`config.mk`:
```
export PLATFORM = asap7
export DESIGN_NAME = div_half_precision
export DESIGN_NICKNAME = d
export VERILOG_FILES = /design/src/rtl/div_half_precision.sv
export SDC_FILE = /design/constraint.sdc
export NUM_CORES = 1
export LEC_CHECK = 0
export BUFFER_PORTS_ARGS = -buffer_cell BUFx2_ASAP7_75t_R
export CAP_MARGIN = 10
export CORE_MARGIN = 3
export CORE_UTILIZATION = 50
export CORNER = BC
export CTS_CLUSTER_SIZE = 20
export DETAILED_ROUTE_END_ITERATION = 12
export GPL_ROUTABILITY_DRIVEN = 0
export GPL_TIMING_DRIVEN = 0
export PLACE_DENSITY = 0.73
export SETUP_SLACK_MARGIN = 20.0
export SKIP_LAST_GASP = 1
export SYNTH_ARGS = -nofsm -noshare
export SYNTH_HDL_FRONTEND = slang
export SYNTH_SLANG_ARGS = --single-unit
```
`constraint.sdc`:
```
# times in ps, capacitances in fF
create_clock -name i_Clock -period 2570 [get_ports i_Clock]
set_input_delay 385.5 -clock i_Clock [delete_from_list [all_inputs] [get_ports i_Clock]]
set_output_delay 385.5 -clock i_Clock [all_outputs]
set_load 2 [all_outputs]
```
`src/rtl/div_half_precision.sv`:
```
// rtl/div_half_precision.sv - binary16 divider, round-to-nearest-even, one-cycle registered latency
// Subnormal operands read as zero; results outside the normal range saturate to Inf/zero with the exception flag.
module div_half_precision (
  input  logic        i_Clock,
  input  logic        i_Reset,
  input  logic [15:0] i_Dividend,
  input  logic [15:0] i_Divisor,
  output logic [15:0] o_Quotient,
  output logic        o_Exception
);

  localparam logic [15:0] QNAN = 16'h7E00;

  logic       sign;
  logic [4:0] ea, eb;
  logic [9:0] fa, fb;
  logic       a_zero, b_zero, a_inf, b_inf, a_nan, b_nan;

  assign sign   = i_Dividend[15] ^ i_Divisor[15];
  assign ea     = i_Dividend[14:10];
  assign eb     = i_Divisor[14:10];
  assign fa     = i_Dividend[9:0];
  assign fb     = i_Divisor[9:0];
  assign a_zero = (ea == 5'd0);
  assign b_zero = (eb == 5'd0);
  assign a_inf  = (ea == 5'h1F) && (fa == 10'd0);
  assign b_inf  = (eb == 5'h1F) && (fb == 10'd0);
  assign a_nan  = (ea == 5'h1F) && (fa != 10'd0);
  assign b_nan  = (eb == 5'h1F) && (fb != 10'd0);

  logic [10:0] ma, mb;
  assign ma = {1'b1, fa};
  assign mb = {1'b1, fb};

  // Restoring division: qbits[13] is the integer bit, qbits[12:0] the fraction.
  logic [11:0] rem;
  logic [13:0] qbits;
  always_comb begin
    rem   = {1'b0, ma};
    qbits = '0;
    for (int i = 13; i >= 0; i--) begin
      if (rem >= {1'b0, mb}) begin
        qbits[i] = 1'b1;
        rem      = rem - {1'b0, mb};
      end
      rem = {rem[10:0], 1'b0};
    end
  end

  logic        lead;
  logic [9:0]  frac;
  logic        guard, sticky, round_up;
  logic [10:0] frac_sum;
  logic [6:0]  be;
  logic        ovf, unf;

  always_comb begin
    lead = qbits[13];
    if (lead) begin
      frac   = qbits[12:3];
      guard  = qbits[2];
      sticky = (|qbits[1:0]) | (|rem);
    end else begin
      frac   = qbits[11:2];
      guard  = qbits[1];
      sticky = qbits[0] | (|rem);
    end
    round_up = guard & (sticky | frac[0]);
    frac_sum = {1'b0, frac} + {10'd0, round_up};
    // be is two's complement; range is roughly -15..45, so bit 6 is the sign.
    be  = {2'b00, ea} - {2'b00, eb} + 7'd15 - {6'd0, ~lead} + {6'd0, frac_sum[10]};
    ovf = !be[6] && (be >= 7'd31);
    unf = be[6] || (be == 7'd0);
  end

  logic [15:0] q_next;
  logic        exc_next;

  always_comb begin
    q_next   = 16'h0000;
    exc_next = 1'b0;
    if (a_nan || b_nan) begin
      q_next   = QNAN;
      exc_next = 1'b1;
    end else if ((a_inf && b_inf) || (a_zero && b_zero)) begin
      q_next   = QNAN;
      exc_next = 1'b1;
    end else if (a_inf) begin
      q_next   = {sign, 5'h1F, 10'd0};
      exc_next = 1'b1;
    end else if (b_inf) begin
      q_next   = {sign, 15'd0};
      exc_next = 1'b1;
    end else if (b_zero) begin
      q_next   = {sign, 5'h1F, 10'd0};
      exc_next = 1'b1;
    end else if (a_zero) begin
      q_next   = {sign, 15'd0};
      exc_next = 1'b0;
    end else if (ovf) begin
      q_next   = {sign, 5'h1F, 10'd0};
      exc_next = 1'b1;
    end else if (unf) begin
      q_next   = {sign, 15'd0};
      exc_next = 1'b1;
    end else begin
      q_next   = {sign, be[4:0], frac_sum[9:0]};
      exc_next = 1'b0;
    end
  end

  always_ff @(posedge i_Clock) begin
    if (i_Reset) begin
      o_Quotient  <= 16'h0000;
      o_Exception <= 1'b0;
    end else begin
      o_Quotient  <= q_next;
      o_Exception <= exc_next;
    end
  end

endmodule

```
# Yosys cells after proc, flatten, opt, wreduce, memory -nomap -nowiden
# Index checks and enable logic that the tools add are counted.
# word_totals
inputBits,34
out_inout_bits,17
elab_cells,115
register_bits,17
# classes
eq_ne,2
n_lt_le_gt_ge,15
n_reduce_logical,22
n_addsub,19
mux,47
bitwise_logic,6
# op_table
cell,count
$ge A12 B11 Y1,13
$mux W11,14
$sub A11 B11 Y11,14
$mux W15,8
$mux W1,24
$logic_not A10 Y1,2
$reduce_bool A10 Y1,2
$add A10 B1 Y11,1
$ge A11 B11 Y1,1
$reduce_or A11 Y1,1
$eq A5 B5 Y1 const B,2
$logic_not A5 Y1,2
$mux W10,1
$reduce_or A9 Y1,1
$add A6 B5 Y7 const B,1
$add A7 B1 Y7,1
$ge A7 B5 Y1 const B,1
$logic_and A1 B1 Y1,7
$logic_not A7 Y1,1
$sub A7 B1 Y7,1
$sub A5 B5 Y6,1
$logic_or A1 B1 Y1,3
$or A1 B1 Y1,3
$reduce_or A3 Y1,1
other kinds (5),5

# Depth between registers and ports, before layout
# Gate-level depths: netlist of the first run.
# depth
depth_word,45
depth_mapped,119
mapped_depth_nobuf,97

# Worst setup path after synthesis of the first run
# No wires, ideal clock.
# synth_path
kind,input-to-reg
startpoint,input port i_Divisor[0]
endpoint,register o_Quotient[9]
path_buffers,19
setup_slack_ps,-300.6
stages,115
required_ps,2555.7
t_arrival_ps,2856.3
setup_ps,14.3
cell_sequence,BUFx6f > OA211x2 > AO211x2 > OAI21x1 > AO21x2 > BUFx6f > BUFx4f > AND2x2 > XNOR2x2 > FAx1 > INVx1 > MAJx2 > OAI21x1 > OR3x1 > BUFx2 > AO21x1 > XOR2x2 > XNOR2x2 > [... 79 more ...] > AO221x1 > AND3x1 > FAx1 > INVx1 > OAI22x1 > AO221x1 > NAND2x1 > XNOR2x2 > OA21x2 > XNOR2x2 > XNOR2x2 > AND4x1 > OA21x2 > AO211x2 > BUFx6f > AOI21x1 > OR5x1 > AOI21x1
# synth_via
elab_chain_cells,45
elab_cells_between_ends,89
classes_between,17 x add/sub; 15 x order compare; 39 x mux; 5 x bitwise; 13 x reduce/logical
# synth_rtl
item,line_no,rtl
from (decl),7,"input logic [15:0] i_Divisor,"
"parallel branches: the longest is 44 deep, another holds $sub A11 B11 Y11",--,
$mux W15 (*),82,if (a_nan || b_nan) begin
to (signal assigned),117,o_Quotient <= q_next;
to (decl),8,"output logic [15:0] o_Quotient,"
# Every way passes the cells marked *.
# A chain may end at the register's enable or synchronous reset.

# Final worst setup path of the first run
# layout_path
startpoint,input port i_Divisor[1]
endpoint,register o_Quotient[9]
# layout_via
elab_chain_cells,45
elab_cells_between_ends,89
classes_between,17 x add/sub; 15 x order compare; 39 x mux; 5 x bitwise; 13 x reduce/logical
# layout_rtl
item,line_no
"parallel branches: the longest is 44 deep, another holds $sub A11 B11 Y11",--
$mux W15 (*),82
# Marked as above.

==> impl_metrics.toml, run 1 <==
[drt]
ant_nets = 0
post-route-drc-count = 0
drtPass1Iterations = 4
wl_um = 6090
avgViaCountPerCell = 8.73
routedWlPerCell_um = 2.58
vias = 20600
drt-initial-drc-count = 400

[sta]
maxSlewHeadroom_pct = 52.2
maxSlewViolCount = 0
timing.final.ws_setup_ps = -94.4
hold_ws_ps = 363
fin_crit_ps = 2664
grt_setup_unrepaired = "true"
setup_violations = 10
report.final.hold_viol_count = 0
worstMarginPinSlew_ps = 153
max_freq_mhz = 375
final.period_utilization_pct = 104

[clocking]
clk_pin_slew_worst_paths_ps = 17
cts.sinks = 17
cts_buffer_depth = 2
tritoncts = "done"
htree_levels = 1
cts_hold_buffers = 0
cts_made_buffers = 3
cts_root_buf = "BUFx4"

[finish]
utilization_pct = 58.5
drive_above_1_share_pct = 53.9
area_delta_synth_final_pct = 15.3
instances_no_fill = 2360
finalInstanceArea_sq_um = 256
insertedDiodeCount = 0
finalNetCount = 2258

[yosys]
syn-cell-area_sq_um = 222
yosysSeqAreaShare_pct = 2.24
ys_warn_count = 1
synth_xor_area_share_pct = 11.8
synth_comb_area_leader = "compound AO/OA/AOI/OAI gates"
synth_seq_cells = 17
synth-adder-area-share_pct = 5.06
synthCells = 1948
avgSynthCellArea_sq_um = 0.114
synth.distinct_cells = 54
syn-num-nets = 1999
synthSimpleGateAreaFrac_pct = 33.6
synth_compound_area_share_pct = 40.5
dominantRegCellSynth = "DFFHQNx1"
async_reset_ff_share_pct = 0

[placement]
placed_area_sq_um = 231
dp.cells = 2147
port_buffers = 45
hpwl_um = 4740

[outcome]
status = "finished with violations"
violations = "negative setup slack"

[run]
maxCapViolCount = 0

[worst_setup_path]
cp_slowest_stage_delay_ps = 44
worst_path_max_delay_cell = "OR5x1"
cp.arrival_ps = 2694
critPathCaptureType = "register"
start_kind = "primary input"
critPathMaxFanout = 8
critPathKind = "primary input to register"
worstPathRequired_ps = 2599
cpMostUsedCell = "BUFx6f"

[grt]
grt_use_total_pct = 9.41
grt_overflow = 0
grt_pass1_wl_um = 9360
grt_pass1_vias = 18200
grt_max_degree = 16

[die]
initial_utilization_pct = 50.8
core.rowCount = 77
fp.dieH_um = 27.1
pin_count = 51
die_x_um = 27.1
die-area_sq_um = 732
core_region_area_sq_um = 437

[hold_path]
hold_path.class = "primary input to register"
## state kept, by name (all words and copies together) (netlist names)
signal and count:
o_Exception 1, o_Quotient 16
## logic make-up after synthesis
group	count (synthesis)
AND/OR/NAND/NOR	780
AO/OA/AOI/OAI	701
buffers and inverters	211
XOR/XNOR	163
adder cells (fa/ha/maj)	76
flip-flops	17
## stage by stage
| step | setup slack [ps] | setup TNS, ps |
|---|---|---|
| 2_1_floorplan | -175 | -1666 |
| 3_3_place_gp | -411 | -3973 |
| 3_5_place_dp | -427 | -4132 |
| 4_1_cts | -104 | -978 |
| 5_1_grt | -141 | -1369 |
| 6_report | -94.4 | -909 |
## layer usage
| metal | wire, um | up-vias | part of all wire, % | track usage, % |
|---|---|---|---|---|
| M1 | - | 7789 | - | - |
| M2 | 2120 | 11200 | 35 | 21.4 |
| M3 | 3140 | 1500 | 52 | 20.9 |
| M4 | 702 | 87 | 12 | 1.36 |
| M5 | 116 | 0 | 1.9 | 1.18 |
| M6 | 0 | 0 | 0 | 0 |
| M7 | 0 | - | 0 | 0 |
## repair_timing
| action | in CTS | in global routing |
|---|---|---|
| gates resized for setup | 104 | 29 |
| gates cloned | 3 | 0 |
| setup buffers | 148 | 58 |
| endpoints found under the setup margin | 10 | 10 |
| pin swaps | 126 | 111 |
## layout by cell type, fill, tap and decap left out, types with 46 or more instances in the layout
cell type	count
BUFx2	112
INVx1	63
OAI21x1	55
MAJx2	59
BUFx3	205
NOR2x1	61
AND3x1	89
XNOR2x2	139
OA21x2	118
NAND2x1	140
OR3x1	83
AOI21x1	66
AO21x1	135
AND4x1	46
OR2x2	58
BUFx6f	55
OA211x2	79
AND2x2	134
## cells in the mapped netlist, types with 2 or more instances
cell type,instances,area [sq um]
AO21x2,5,0.510
XNOR2x1,3,0.525
AND5x1,17,1.98
INVx1,72,3.15
DFFHQNx1,17,4.96
OA31x2,32,7.00
AND4x1,47,4.80
OR4x2,2,0.233
BUFx2,90,6.56
AO22x1,21,2.76
BUFx6f,16,2.33
AND5x2,2,0.583
AOI221x1,9,1.84
AOI22x1,6,0.875
AO211x2,34,7.93
MAJx2,59,7.74
BUFx3,18,1.57
BUFx4f,10,1.17
OA22x2,9,1.31
OAI22x1,11,1.60
AND3x1,98,8.57
OR2x2,59,5.16
AO32x1,23,2.68
NAND3x1,23,3.69
NAND2x1,149,13.0
OA211x2,79,9.21
AND2x2,147,12.9
FAx1,17,3.47
OA21x2,118,12.0
XNOR2x2,139,22.3
INVx2,3,0.175
OR5x1,19,2.22
OR4x1,41,4.18
NOR2x1,65,5.69
AOI21x1,66,7.70
OR3x1,86,7.52
XOR2x2,21,3.37
AO221x1,35,5.10
NOR3x1,21,3.37
OA33x2,7,1.02
AO21x1,145,12.7
AO31x2,17,3.97
OAI21x1,55,6.42
AOI211x1,25,4.37
## worst max-delay path: cells and delay by family
family | cells | cell delay, ps
fa+ha+maj | 11 | 258
simple gates | 23 | 550
buf+inv | 28 | 414
compound gates | 48 | 884
xor+xnor | 7 | 160
## cell type report
class                      instances  area [sq um]
multi-input combinational       1720           205
fill                            2256           181
sequential                        17          4.96
inverter                          77          3.66
tap                              154          4.49
buffer                           134          14.1
clock buffer                       4         0.379
timing repair buffer             254          23.1
## path summary, 6_finish.rpt
kind                      from            end  slack (ps)  depth (start not counted)
setup / recovery  i_Divisor[1]  o_Quotient[9]         -94                        117
hold / removal         i_Reset  o_Quotient[9]         363                          2
Power of run 1 is left out: the tool's default activity adds up to more than one toggle a clock period on the data nets, which glitch-free logic cannot reach.
==> run 2: changes to the inputs <==
PLACE_DENSITY = 0.71   (was 0.73)
clock period = 2770 ps   (was 2570 ps; I/O delays follow)
==> impl_metrics.toml, run 2 (synthesized netlist as in run 1, its figures left out) <==
[sta]
maxSlewViolCount = 0
fin_crit_ps = 2730
max_freq_mhz = 366
setup_tns_ps = 0
final.period_utilization_pct = 98.6
maxSlewHeadroom_pct = 56.6
report.final.hold_viol_count = 0
worstMarginPinSlew_ps = 139
setup_violations = 0
grt_setup_unrepaired = "true"

[worst_setup_path]
crit_cells = 113
critPathKind = "primary input to register"
cpMostUsedCell = "BUFx6f"
cpLargestDelayFamily = "compound AO/OA/AOI/OAI gates"
cp.arrival_ps = 2757
path_buf_inv = 23
worst_path_max_delay_cell = "OR4x2"
worstPathRequired_ps = 2797
critPathCaptureType = "register"
start_kind = "primary input"
cp_slowest_stage_delay_ps = 43
critPathMaxFanout = 10

[die]
die_x_um = 27.1
initial_utilization_pct = 50.8
pin_count = 51
core_region_area_sq_um = 437
core.rowCount = 77
die-area_sq_um = 732
fp.dieH_um = 27.1

[clocking]
cts_hold_buffers = 0
tritoncts = "done"
htree_levels = 1
cts_made_buffers = 3
cts.sinks = 17
clk_pin_slew_worst_paths_ps = 16
cts_buffer_depth = 2
cts_root_buf = "BUFx4"

[hold_path]
hold_path.class = "primary input to register"
holdPathStages = 2

[drt]
ant_nets = 0
routedWlPerCell_um = 2.57
wl_um = 6030
post-route-drc-count = 0
drtPass1Iterations = 4
drt-initial-drc-count = 397
avgViaCountPerCell = 8.74
vias = 20500

[placement]
hpwl_um = 4740
port_buffers = 45

[finish]
drive_above_1_share_pct = 53.2
largest_registers = "o_Quotient: 16 flops, o_Exception: 1 flops"
utilization_pct = 57.9
area_delta_synth_final_pct = 13.9
largest_reg_flops = 16
final_common_cell = "BUFx3"
insertedDiodeCount = 0
largest-register = "o_Quotient"
finalNetCount = 2243
mostFrequentLayoutCells = "196 x BUFx3, 144 x NAND2x1, 139 x XNOR2x2"

[grt]
grt_pass1_wl_um = 9190
grt_use_total_pct = 9.22
grt_max_degree = 16
grt_overflow = 0
grt_pass1_vias = 17900

[run]
maxCapViolCount = 0

[outcome]
status = "completed"
==> run 2: changes by cell type in the layout (fill, tap and decap cells not counted), sizes merged <==
cell,change
BUF,-15
==> run 2: through the flow <==
step	std cells	hold WS, ps	worst slack [ps]	instance area, sq um
CTS	2277	391	20.8	245
finish	2345	392	39.9	253
global placement	2147	434	-244	231
detailed placement	2147	434	-255	231
global route	2345	393	-8.05	253
floorplan	1948	432	-4.97	223
==> run 2: per-layer routing <==
layer	global-route usage, %	vias to the layer above	wire (um)
M7	0	-	0
M6	0	0	1
M5	1.03	4	96
M4	1.21	85	643
M3	20.3	1364	3130
M2	21.4	11300	2170
M1	-	7760	-
==> run 2: area by class of cell <==
| type | instances | area [sq um] |
|---|---|---|
| plain buffers | 134 | 13.7 |
| clock buffers | 4 | 0.379 |
| fillers | 2382 | 184 |
| inverters | 77 | 3.69 |
| multi-input cells | 1720 | 204 |
| flip-flops and latches | 17 | 4.96 |
| well taps | 154 | 4.49 |
| repair buffers | 239 | 21.4 |
==> run 2: timing repair <==
item | in CTS | in global routing
resized for setup | 58 | 46
cloned | 3 | 0
pin swaps | 82 | 71
endpoints found under the setup margin | 10 | 10
setup buffers | 123 | 68
==> run 2: path summary, 6_finish.rpt <==
path | startpoint | endpoint
max | i_Divisor[1] | o_Quotient[9]
min | i_Reset | o_Quotient[12]
Power of run 2 is left out for the same reason.
==> run 3: changes to the inputs <==
CTS_CLUSTER_SIZE = default   (was 20)
clock period = 2870 ps   (was 2770 ps; I/O delays follow)
==> impl_metrics.toml, run 3 (synthesized netlist as in run 1, its figures left out) <==
[sta]
final.period_utilization_pct = 97.7
maxSlewViolCount = 0
max_freq_mhz = 357
maxSlewHeadroom_pct = 57.3
setup_violations = 0
fin_crit_ps = 2805
grt_setup_unrepaired = "false"
worstMarginPinSlew_ps = 137
report.final.hold_viol_count = 0
timing.final.ws_setup_ps = 65.5
setup_tns_ps = 0

[finish]
drive_above_1_share_pct = 51.0
finalNetCount = 2180
area_delta_synth_final_pct = 10.3
insertedDiodeCount = 0
mostFrequentLayoutCells = "144 x NAND2x1, 144 x AND2x2, 139 x XNOR2x2, 139 x BUFx3, 138 x AO21x1"
largest-register = "o_Quotient"
largest_registers = "o_Quotient: 16 flops, o_Exception: 1 flops"
largest_reg_flops = 16

[drt]
wl_m4_um = 653
drt-initial-drc-count = 441
wl_um = 5900
routedWlPerCell_um = 2.58
vias = 20400
ant_nets = 0
post-route-drc-count = 0
avgViaCountPerCell = 8.93
dr_wl_m3_um = 3010
drt-m2-wl_um = 2130
drtPass1Iterations = 4

[worst_setup_path]
worstPathRequired_ps = 2901
critPathMaxFanout = 10
critPathCaptureType = "register"
cp_slowest_stage_delay_ps = 44
cpLargestDelayFamily = "compound AO/OA/AOI/OAI gates"
start_kind = "primary input"
critPathKind = "primary input to register"
worst_path_max_delay_cell = "OR5x1"
cp.arrival_ps = 2835
path_buf_inv = 29
cpMostUsedCell = "BUFx6f"

[die]
fp.dieH_um = 27.1
pin_count = 51
initial_utilization_pct = 50.8
core_region_area_sq_um = 437
core.rowCount = 77
die-area_sq_um = 732
die_x_um = 27.1

[grt]
grt_use_total_pct = 8.98
grt_pass1_wl_um = 8980
grt_overflow = 0
grt_pass1_vias = 17600
grt_max_degree = 16

[clocking]
cts_root_buf = "BUFx4"
cts_made_buffers = 3
tritoncts = "done"
htree_levels = 1
cts_hold_buffers = 0
cts.sinks = 17
clk_pin_slew_worst_paths_ps = 18
cts_buffer_depth = 2

[hold_path]
hold_path.class = "primary input to register"
holdPathStages = 2
hold_path_end = "o_Quotient[11]"
min_from = "i_Reset"

[placement]
port_buffers = 45
pre_cts_ws_ps = -219
hpwl_um = 4750

[outcome]
status = "completed"

[run]
maxCapViolCount = 0
[run 3: changes by cell type in the layout (fill, tap and decap cells not counted), sizes merged]
cell,before,now
BUF,377,314
[run 3: worst max path at each step]
stage                       startpoint            end  depth (start not counted)
after detailed placement  i_Divisor[2]  o_Quotient[9]                        114
after global routing      i_Divisor[3]  o_Quotient[8]                        117
after floorplan           i_Divisor[0]  o_Quotient[9]                        115
after CTS                 i_Divisor[1]  o_Quotient[9]                        118
after global placement    i_Divisor[2]  o_Quotient[9]                        114
final                     i_Divisor[3]  o_Quotient[8]                        116
[run 3: area by class of cell]
cell class	count	area [sq um]
multi-input cells	1720	203
fillers	2374	192
repair buffers	176	15.3
plain buffers	134	12.9
flip-flops and latches	17	4.96
well taps	154	4.49
inverters	77	3.54
clock buffers	4	0.539
[run 3: metal layers]
metal	GRT usage [%]	part of all wire, %	vias up
M1	-	-	7635
M6	0	0	0
M3	19.6	51	1386
M2	20.9	36	11300
M7	0	0	-
M5	1.11	1.8	2
M4	1.24	11	82
[run 3: stage by stage]
stage / utilization, % / hold WS [ps] / instance area, sq um / cells
6_report: 56.0 / 405 / 245 / 2282
5_1_grt: 56.0 / 406 / 245 / 2282
4_1_cts: 54.3 / 405 / 237 / 2212
3_5_place_dp: 52.7 / 449 / 230 / 2147
3_3_place_gp: 52.7 / 449 / 230 / 2147
2_1_floorplan: - / 447 / 222 / 1948
[run 3: repair_timing]
item / in CTS / in global routing
gates resized for setup: 37 / 30
endpoints found under the setup margin: 10 / 10
pin swaps: 44 / 63
setup buffers: 59 / 69
endpoints found under the hold margin: 0 / 0
gates cloned: 2 / 1
Power of run 3 is left out for the same reason.
